<file path="src/rtl/frame_sched_pkg.sv">
`default_nettype none
// ============================================================================
// Module      : frame_sched_pkg
// Description : Shared definitions for the LED frame scheduler: state
//               encodings, default counter widths and the FIFO-empty
//               debounce length used to detect a short frame.
// Revision    : 1.0 - initial release
// ============================================================================
package frame_sched_pkg;

    localparam int LVL_W_DEF      = 11;
    localparam int TMO_W_DEF      = 16;
    localparam int FCNT_W_DEF     = 8;

    // Consecutive FIFO_EMPTY cycles in RUNNING that end a frame early.
    localparam int EMPTY_DEBOUNCE = 2;

    typedef enum logic [1:0] {
        ST_IDLE = 2'd0,
        ST_FILL = 2'd1,
        ST_RUN  = 2'd2,
        ST_EOF  = 2'd3
    } state_t;

endpackage : frame_sched_pkg
`default_nettype wire

</file>
<file path="src/rtl/frame_sched_level.sv">
`default_nettype none
// ============================================================================
// Module      : fifo_level_tracker
// Description : Saturating up/down counter that mirrors FIFO occupancy from
//               qualified write/read strobes.
// Ports       : clk     - system clock
//               rst     - synchronous active-high clear
//               i_inc   - qualified write (WE & ~FULL)
//               i_dec   - qualified read  (RE & ~EMPTY)
//               o_level - registered occupancy
// Revision    : 1.0 - initial release
// ============================================================================
module fifo_level_tracker #(
    parameter int LVL_W = 11
) (
    input  logic             clk,
    input  logic             rst,
    input  logic             i_inc,
    input  logic             i_dec,
    output logic [LVL_W-1:0] o_level
);

    logic [LVL_W-1:0] r_level;

    always_ff @(posedge clk) begin
        if (rst) begin
            r_level <= '0;
        end else if (i_inc && !i_dec) begin
            if (r_level != {LVL_W{1'b1}}) begin
                r_level <= r_level + LVL_W'(1);
            end
        end else if (i_dec && !i_inc) begin
            if (r_level != '0) begin
                r_level <= r_level - LVL_W'(1);
            end
        end
    end

    assign o_level = r_level;

endmodule : fifo_level_tracker
`default_nettype wire

</file>
<file path="src/rtl/frame_sched.sv">
`default_nettype none
// ============================================================================
// Module      : frame_sched
// Description : Frame scheduler between the LED FIFO, the serializer and the
//               register block. Starts a frame on full fill, software request
//               or fill timeout, drives RUN, waits for the serializer's
//               end-of-frame pulse and re-arms.
// Ports       : CLK/RST      - clock, synchronous active-high reset
//               ENABLE       - 0 clears all state (same as RST)
//               AUTO         - allow fill/timeout starts
//               SW_RUN       - one-cycle software start
//               FRAME_LEN    - pixels per frame (0 treated as 1)
//               TIMEOUT      - fill timeout in cycles (0 disables)
//               FIFO_*       - FIFO strobes and flags
//               SER_EOF      - serializer reset-code-complete pulse
//               RUN/BUSY     - serializer run level / not idle
//               LEVEL        - tracked FIFO occupancy
//               FRAME_CNT    - completed frames (wraps)
//               PARTIAL/SHORT- sticky status flags
// Revision    : 1.0 - initial release
// ============================================================================
module frame_sched
    import frame_sched_pkg::*;
#(
    parameter int LVL_W  = LVL_W_DEF,
    parameter int TMO_W  = TMO_W_DEF,
    parameter int FCNT_W = FCNT_W_DEF
) (
    input  logic              CLK,
    input  logic              RST,
    input  logic              ENABLE,
    input  logic              AUTO,
    input  logic              SW_RUN,
    input  logic [LVL_W-1:0]  FRAME_LEN,
    input  logic [TMO_W-1:0]  TIMEOUT,
    input  logic              FIFO_WE,
    input  logic              FIFO_FULL,
    input  logic              FIFO_RE,
    input  logic              FIFO_EMPTY,
    input  logic              SER_EOF,
    output logic              RUN,
    output logic              BUSY,
    output logic [LVL_W-1:0]  LEVEL,
    output logic [FCNT_W-1:0] FRAME_CNT,
    output logic              PARTIAL,
    output logic              SHORT
);

    localparam logic [1:0] c_EMPTY_LAST = 2'(EMPTY_DEBOUNCE - 1);

    state_t            r_state;
    state_t            w_next;
    logic [TMO_W-1:0]  r_tmo;
    logic [LVL_W-1:0]  r_pix_cnt;
    logic [LVL_W-1:0]  r_pix_target;
    logic [1:0]        r_empty_cnt;
    logic              r_run;
    logic [FCNT_W-1:0] r_fcnt;
    logic              r_partial;
    logic              r_short;

    logic              w_clr;
    logic              w_inc;
    logic              w_dec;
    logic [LVL_W-1:0]  w_level;
    logic              w_lvl_nz;
    logic [LVL_W-1:0]  w_eff_len;
    logic              w_fill_hit;
    logic              w_tmo_hit;
    logic [LVL_W-1:0]  w_pix_next;
    logic              w_empty_hit;
    logic              w_set_partial;
    logic              w_set_short;
    logic              w_fcnt_inc;

    // The FIFO itself is held in reset by ~ENABLE, so occupancy clears too.
    assign w_clr = RST || !ENABLE;
    assign w_inc = FIFO_WE && !FIFO_FULL;
    assign w_dec = FIFO_RE && !FIFO_EMPTY;

    fifo_level_tracker #(
        .LVL_W (LVL_W)
    ) u_level (
        .clk     (CLK),
        .rst     (w_clr),
        .i_inc   (w_inc),
        .i_dec   (w_dec),
        .o_level (w_level)
    );

    assign w_lvl_nz    = (w_level != '0);
    assign w_eff_len   = (FRAME_LEN == '0) ? LVL_W'(1) : FRAME_LEN;
    assign w_fill_hit  = AUTO && (w_level >= w_eff_len);
    assign w_tmo_hit   = AUTO && (TIMEOUT != '0) && (r_tmo == (TIMEOUT - TMO_W'(1))) && w_lvl_nz;
    assign w_pix_next  = r_pix_cnt + LVL_W'(w_dec);
    assign w_empty_hit = FIFO_EMPTY && (r_empty_cnt == c_EMPTY_LAST);

    always_comb begin
        w_next        = r_state;
        w_set_partial = 1'b0;
        w_set_short   = 1'b0;
        w_fcnt_inc    = 1'b0;
        case (r_state)
            ST_IDLE: begin
                if (w_lvl_nz || SW_RUN) begin
                    w_next = ST_FILL;
                end
            end
            ST_FILL: begin
                // Software start wins, then a full frame, then the timeout.
                if (SW_RUN || w_fill_hit) begin
                    w_next = ST_RUN;
                end else if (w_tmo_hit) begin
                    w_next        = ST_RUN;
                    w_set_partial = (w_level < w_eff_len);
                end
            end
            ST_RUN: begin
                if (w_pix_next >= r_pix_target) begin
                    w_next = ST_EOF;
                end else if (w_empty_hit) begin
                    w_next      = ST_EOF;
                    w_set_short = 1'b1;
                end
            end
            ST_EOF: begin
                if (SER_EOF) begin
                    w_fcnt_inc = 1'b1;
                    w_next     = w_lvl_nz ? ST_FILL : ST_IDLE;
                end
            end
            default: w_next = ST_IDLE;
        endcase
    end

    always_ff @(posedge CLK) begin
        if (w_clr) begin
            r_state      <= ST_IDLE;
            r_tmo        <= '0;
            r_pix_cnt    <= '0;
            r_pix_target <= '0;
            r_empty_cnt  <= '0;
            r_run        <= 1'b0;
            r_fcnt       <= '0;
            r_partial    <= 1'b0;
            r_short      <= 1'b0;
        end else begin
            r_state <= w_next;

            // Timeout counts only cycles spent waiting with data present.
            if (r_state != ST_FILL && w_next == ST_FILL) begin
                r_tmo <= '0;
            end else if (r_state == ST_FILL && w_lvl_nz && r_tmo != {TMO_W{1'b1}}) begin
                r_tmo <= r_tmo + TMO_W'(1);
            end

            // Frame length is frozen at frame start.
            if (r_state != ST_RUN && w_next == ST_RUN) begin
                r_pix_target <= w_eff_len;
                r_pix_cnt    <= '0;
            end else if (r_state == ST_RUN) begin
                r_pix_cnt <= w_pix_next;
            end

            if (r_state == ST_RUN && w_next == ST_RUN && FIFO_EMPTY) begin
                if (r_empty_cnt != c_EMPTY_LAST) begin
                    r_empty_cnt <= r_empty_cnt + 2'd1;
                end
            end else begin
                r_empty_cnt <= '0;
            end

            // RUN follows the state one cycle late on entry, drops with the exit.
            r_run <= (r_state == ST_RUN) && (w_next == ST_RUN);

            if (w_fcnt_inc) begin
                r_fcnt <= r_fcnt + FCNT_W'(1);
            end
            if (w_set_partial) begin
                r_partial <= 1'b1;
            end
            if (w_set_short) begin
                r_short <= 1'b1;
            end
        end
    end

    assign RUN       = r_run;
    assign BUSY      = (r_state != ST_IDLE);
    assign LEVEL     = w_level;
    assign FRAME_CNT = r_fcnt;
    assign PARTIAL   = r_partial;
    assign SHORT     = r_short;

endmodule : frame_sched
`default_nettype wire

</file>
<file path="config.mk">
export PLATFORM = asap7
export DESIGN_NAME = frame_sched
export DESIGN_NICKNAME = d
export VERILOG_FILES = /design/src/rtl/frame_sched_pkg.sv /design/src/rtl/frame_sched_level.sv /design/src/rtl/frame_sched.sv
export SDC_FILE = /design/constraint.sdc
export NUM_CORES = 1
export LEC_CHECK = 0
export ABC_CLOCK_PERIOD_IN_PS = 1900
export BUFFER_PORTS_ARGS = -buffer_cell BUFx2_ASAP7_75t_R
export CAP_MARGIN = 40
export CORE_UTILIZATION = 60
export CORNER = TC
export DETAILED_ROUTE_END_ITERATION = 10
export MAX_ROUTING_LAYER = M5
export PLACE_DENSITY = 0.83
export SLEW_MARGIN = 20
export SYNTH_ARGS = -nofsm -noshare
export SYNTH_HDL_FRONTEND = slang
export SYNTH_SLANG_ARGS = --single-unit
</file>
<file path="constraint.sdc">
# times in ps, capacitances in fF
create_clock -name CLK -period 1900 [get_ports CLK]
set_clock_uncertainty 15 [all_clocks]
set_input_delay 475 -clock CLK [delete_from_list [all_inputs] [get_ports CLK]]
set_output_delay 475 -clock CLK [all_outputs]
set_load 1 [all_outputs]
</file>
* Yosys cells after proc, flatten, opt, wreduce, memory -nomap -nowiden
Index checks and enable logic that the tools add are counted.
** Storage, ports and cells
- Register bits :: 64
- Bits in read-only memories :: 0
- Output and inout port bits :: 23
- Bits in writable memories :: 0
- Logic and storage cells :: 89
- Memories :: 0
- Latch bits :: 0
- Bits of input ports :: 37
** Cells by class
- Multipliers :: 0
- $lt $le $gt $ge :: 3
- Divide/modulo/power cells :: 0
- Equality and inequality tests :: 13
- Multiplexer cells :: 21
- Shifts and indexed selects :: 0
- Add/sub/neg operators :: 7
- Bitwise logic cells :: 1
- Reductions and logical operators :: 34
** Operators with widths (number)
- 2-to-1 mux 11 bit :: 5
- >= comparator 11 bit :: 2
- adder 16 x 1 -> 16 bit, second input constant :: 1
- == test 16 bit :: 1
- != test 16 bit, second input constant :: 1
- nonzero test 16 bit :: 1
- subtractor 16 x 1 -> 16 bit, second input constant :: 1
- logical AND 1 bit :: 15
- 2-to-1 mux 2 bit :: 6
- adder 11 x 1 -> 11 bit :: 1
- adder 11 x 1 -> 11 bit, second input constant :: 1
- logical NOT 11 bit :: 1
- < comparator 11 bit :: 1
- != test 11 bit, second input constant :: 1
- nonzero test 11 bit :: 1
- subtractor 11 x 1 -> 11 bit, second input constant :: 1
- 2-to-1 mux 1 bit :: 9
- adder 8 x 1 -> 8 bit, second input constant :: 1
- case mux 2 bit (4 select lines) :: 1
- == test 2 x 1 -> 1 bit, second input constant :: 3
- == test 2 bit, second input constant :: 3
- nonzero test 2 bit :: 3
- OR reduction 2 bit :: 3
- logical NOT 1 bit :: 5
- 7 further kinds :: 11

* Logic depth before layout (Yosys ltp)
- Word-level depth :: 12
- Depth in mapped cells :: 19
- Mapped depth without buffers :: 18

* By module
A second synthesis with hierarchy kept.
** Second synthesis, totals
- Cell total of the unflattened synthesis :: 575
- Area total of the unflattened synthesis :: 69.824 sq um
** Modules (own cells, without submodules)
- frame_sched :: cells an instance 449, sequential area each 15.455 sq um, area an instance 55.171 sq um, times used 1
- fifo_level_tracker :: cells an instance 126, sequential area each 3.208 sq um, area an instance 14.653 sq um, times used 1

* Worst setup path after synthesis
OpenSTA, ideal clock, no wires.
- Path type :: input to register
- Start point :: input port FIFO_EMPTY
- End point :: register u_level.r_level[9], in the netlist u_level.o_level[9]
- Setup time :: 17.9 ps
- Buffers on the path :: 1
- Cell stages on the path :: 19
- Data required time :: 1867.1 ps
- Slack :: 852.8 ps
- Arrival time :: 1014.3 ps
- Cells stage by stage :: INVx1 -> NAND2x1 -> AND3x1 -> BUFx2 -> INVx1 -> FAx1 -> INVx1 -> FAx1 -> OA21x2 -> AOI21x1 -> FAx1 -> INVx1 -> FAx1 -> INVx1 -> FAx1 -> FAx1 -> XNOR2x2 -> AND3x1 -> OA21x2
** Between the ends
- Word-level cells in the longest chain between the ends :: 6
- Elaborated cells between the ends (all ways) :: 10
- Classes of those cells :: 1 x eq/ne; 1 x mux; 8 x reduce/logical
** RTL lines
- start: declaration :: line frame_sched.sv:39 : input logic FIFO_EMPTY,
- logical NOT 1 bit (*) :: line frame_sched.sv:79 : assign w_dec = FIFO_RE && !FIFO_EMPTY;
- logical AND 1 bit (*) :: line frame_sched.sv:79
- logical NOT 1 bit :: line frame_sched_level.sv:28 : end else if (i_inc && !i_dec) begin
- logical AND 1 bit :: line frame_sched_level.sv:28
- != test 2 bit (no source line) or nonzero test 2 bit (tied branches)
- AND reduction 3 bit (no source line)
- end signal: assignment :: line frame_sched_level.sv:30 : r_level <= r_level + LVL_W'(1);
- end signal: assignment :: line frame_sched_level.sv:34 : r_level <= r_level - LVL_W'(1);
- end: declaration :: line frame_sched_level.sv:23 : logic [LVL_W-1:0] r_level;
Every way passes the cells marked *; elsewhere a longest branch is shown, timed or not.
A chain may end at the register's enable or synchronous reset.

* Worst setup path in the final report
Ends and elaborated chain as after synthesis.

==> qor.csv <==
metric,value,unit
Bufs on Longest Clock Path,2,
CTS resizes,0,
DRT iter0 DRCs,137,
Crit Path Class,input pin to register,
Reg area,18.7,um^2
static leakage,67.1,nW
Yosys cell types,41,
worst-margin pin slew,194,ps
Peak VDD IR,0.000625,V
CTS tree,done,
Yosys reg bits,64,
vias in the first global route,5048,
max_cap viols,0,
worst-path fanout max,10,
Main synth FF type,DFFHQNx1,
Layout area overhead,8.41,%
clk slew on worst S/H paths,22,ps
worst setup margin,824,ps
Post-Place Cells,672,
reg2reg start,u_level.o_level[0],
core area,117,um^2
Min-Delay Path Class,register to register,
per-cell via count in the routed design,7.69,
yosys warns,1,
CTS Hold Bufs,0,
Final Net Count,646,
postcts setup bufs,0,
final antenna diode count,0,
root buf cell,BUFx4,
drt drc,0,
async set-reset flop share out of synthesis,0,
H-tree Lvls,3,
gpl congestion,0.578,
area of the die,166,um^2
Finished Layout Cells,688,
drt pass-1 iters,3,
share of the synthesized area in the top cell type,0.263,
Post-synth top cells,"DFFHQNx1 (64), INVx1 (62), NAND2x1 (43)",
CP startpoint,FIFO_EMPTY,
filler instances,614,
final hold vios,0,
Synth Instances,565,
Die Ht,12.9,um
final antenna-violating net count,0,
min-delay src,PARTIAL,
fraction of layout cells with a size suffix above 1,0.337,
Final min period,1076,ps
port buffer count,59,
TritonCTS Buffers,9,
Area contributors post-synth,"DFFHQNx1 (26%), AOI211x1 (6.6%), XNOR2x2 (6.3%)",
final setup vio count,0,
crit path DAT,1110,ps
fmax,929,MHz
area of the multi-input gates,47.0,um^2
largest net degree at the start of global routing,53,
Initial Utilization,0.606,
Tot GR Track Use,0.131,
DR vias,5294,
Startpoint Class,input pin,
sequential share of the synthesized area,0.263,
critical path capture point type,register,
Worst Hold Slack,40.2,ps
net count after synthesis,608,
Slew Limit Fails,0,
RSZ-0062 raised after global routing,no,
num ports,60,
first-pass GRT wire length,2.22,mm
period utilization,0.566,
P per Cell Area,1250,nW/um^2
DP HPWL,1.02,mm
die width,12.9,um
status,"finished, final reports clean",
DR WL/cell,1.96,um
syn avg cell area,0.126,um^2
Total Wirelength,1.35,mm
cell row count,40,
cell with the most instances after synthesis,DFFHQNx1,
Post-Syn Area,71.0,um^2
Slew HR,0.394,
Clock Latency Late Sink,64,ps
CTS sink count,64,
"area leader, netlist",DFFHQNx1,
"worst slack, placed",761,ps
setup TNS after final layout,0,ps
"Req. time, crit path",1934,ps
Overflow after GRT,0,
[logic make-up after synthesis]
group,share of synthesized area
AO/OA/AOI/OAI,0.241
XOR/XNOR,0.104
adder cells (fa/ha/maj),0.0209
buffers and inverters,0.0763
flip-flops,0.263
AND/OR/NAND/NOR,0.295
[where the power goes]
group	internal, W	switching, W	leakage, nW
clock network	0.0000192	0.0000155	2.70
registers	0.0000408	0.00000133	14.0
logic	0.00000848	0.0000112	50.4
[critical path: stages]
cell and delay (ps):
BUFx2 25, INVx1 25, NAND2x1 35, AND3x1 54
INVx1 68, FAx1 58, INVx1 24, FAx1 39
OA21x2 37, AOI21x1 11, FAx1 37, INVx1 23
FAx1 26, INVx1 21, FAx1 31, FAx1 32
XNOR2x2 37, AND3x1 26, OA21x2 22
[area by class of cell]
type | instances | area share
inverter | 62 | 0.0352
tap | 80 | 0.0303
sequential | 64 | 0.242
timing repair buffer | 59 | 0.0558
clock buffer | 13 | 0.0239
multi-input combinational | 407 | 0.610
clock inverter | 3 | 0.00284
[routing by layer]
metal,share of wire,GRT usage,vias up,wire length (um)
M1,-,-,2105,-
M2,0.37,0.223,2888,505
M3,0.52,0.214,261,701
M4,0.075,0.0189,40,101
M5,0.030,0.0302,0,40
M6,0,-,0,0
M7,0,-,-,0
[flip-flops by register name, indices dropped and copies added, names as in the netlist]
name,count
FRAME_CNT,8
RUN,1
SHORT,1
r_pix_target,11
PARTIAL,1
u_level.o_level,11
r_empty_cnt,2
r_state,2
r_pix_cnt,11
r_tmo,16
[stage by stage]
step	utilization	total power [W]	instance area, um^2
after floorplan	-	0.0000600	71.0
after global placement	0.640	0.0000631	75.0
after detailed placement	0.640	0.0000634	75.0
after CTS	0.657	0.0000966	77.0
after global routing	0.657	0.0000990	77.0
final	0.657	0.0000966	77.0
[cells in the final DEF, fill, tap and decap left out, types with 3 or more instances in the layout]
master,count
AO22x1,3
AO32x1,14
INVx1,62
NOR2x1,12
OR4x1,22
FAx1,6
NAND3x1,3
OR3x1,32
OR5x1,19
AOI21x1,7
AND4x1,17
OAI22x1,7
OA211x2,15
AO21x1,15
OR2x2,15
AND2x2,26
AND3x1,26
AOI211x1,27
OA21x2,20
BUFx4,9
AND5x1,3
INVx3,3
OAI21x1,12
XNOR2x2,28
NAND2x1,43
XOR2x2,17
DFFHQNx1,64
BUFx2,60
[final timing paths]
check | cells past startpoint | slack, ps | to
worst min-delay path | 1 | 40 | PARTIAL
worst max-delay path | 19 | 824 | u_level.o_level[9]
worst max register to register | 15 | 1364 | u_level.o_level[9]
worst min register to register | 1 | 40 | PARTIAL
(Power assumes the default switching activity.)
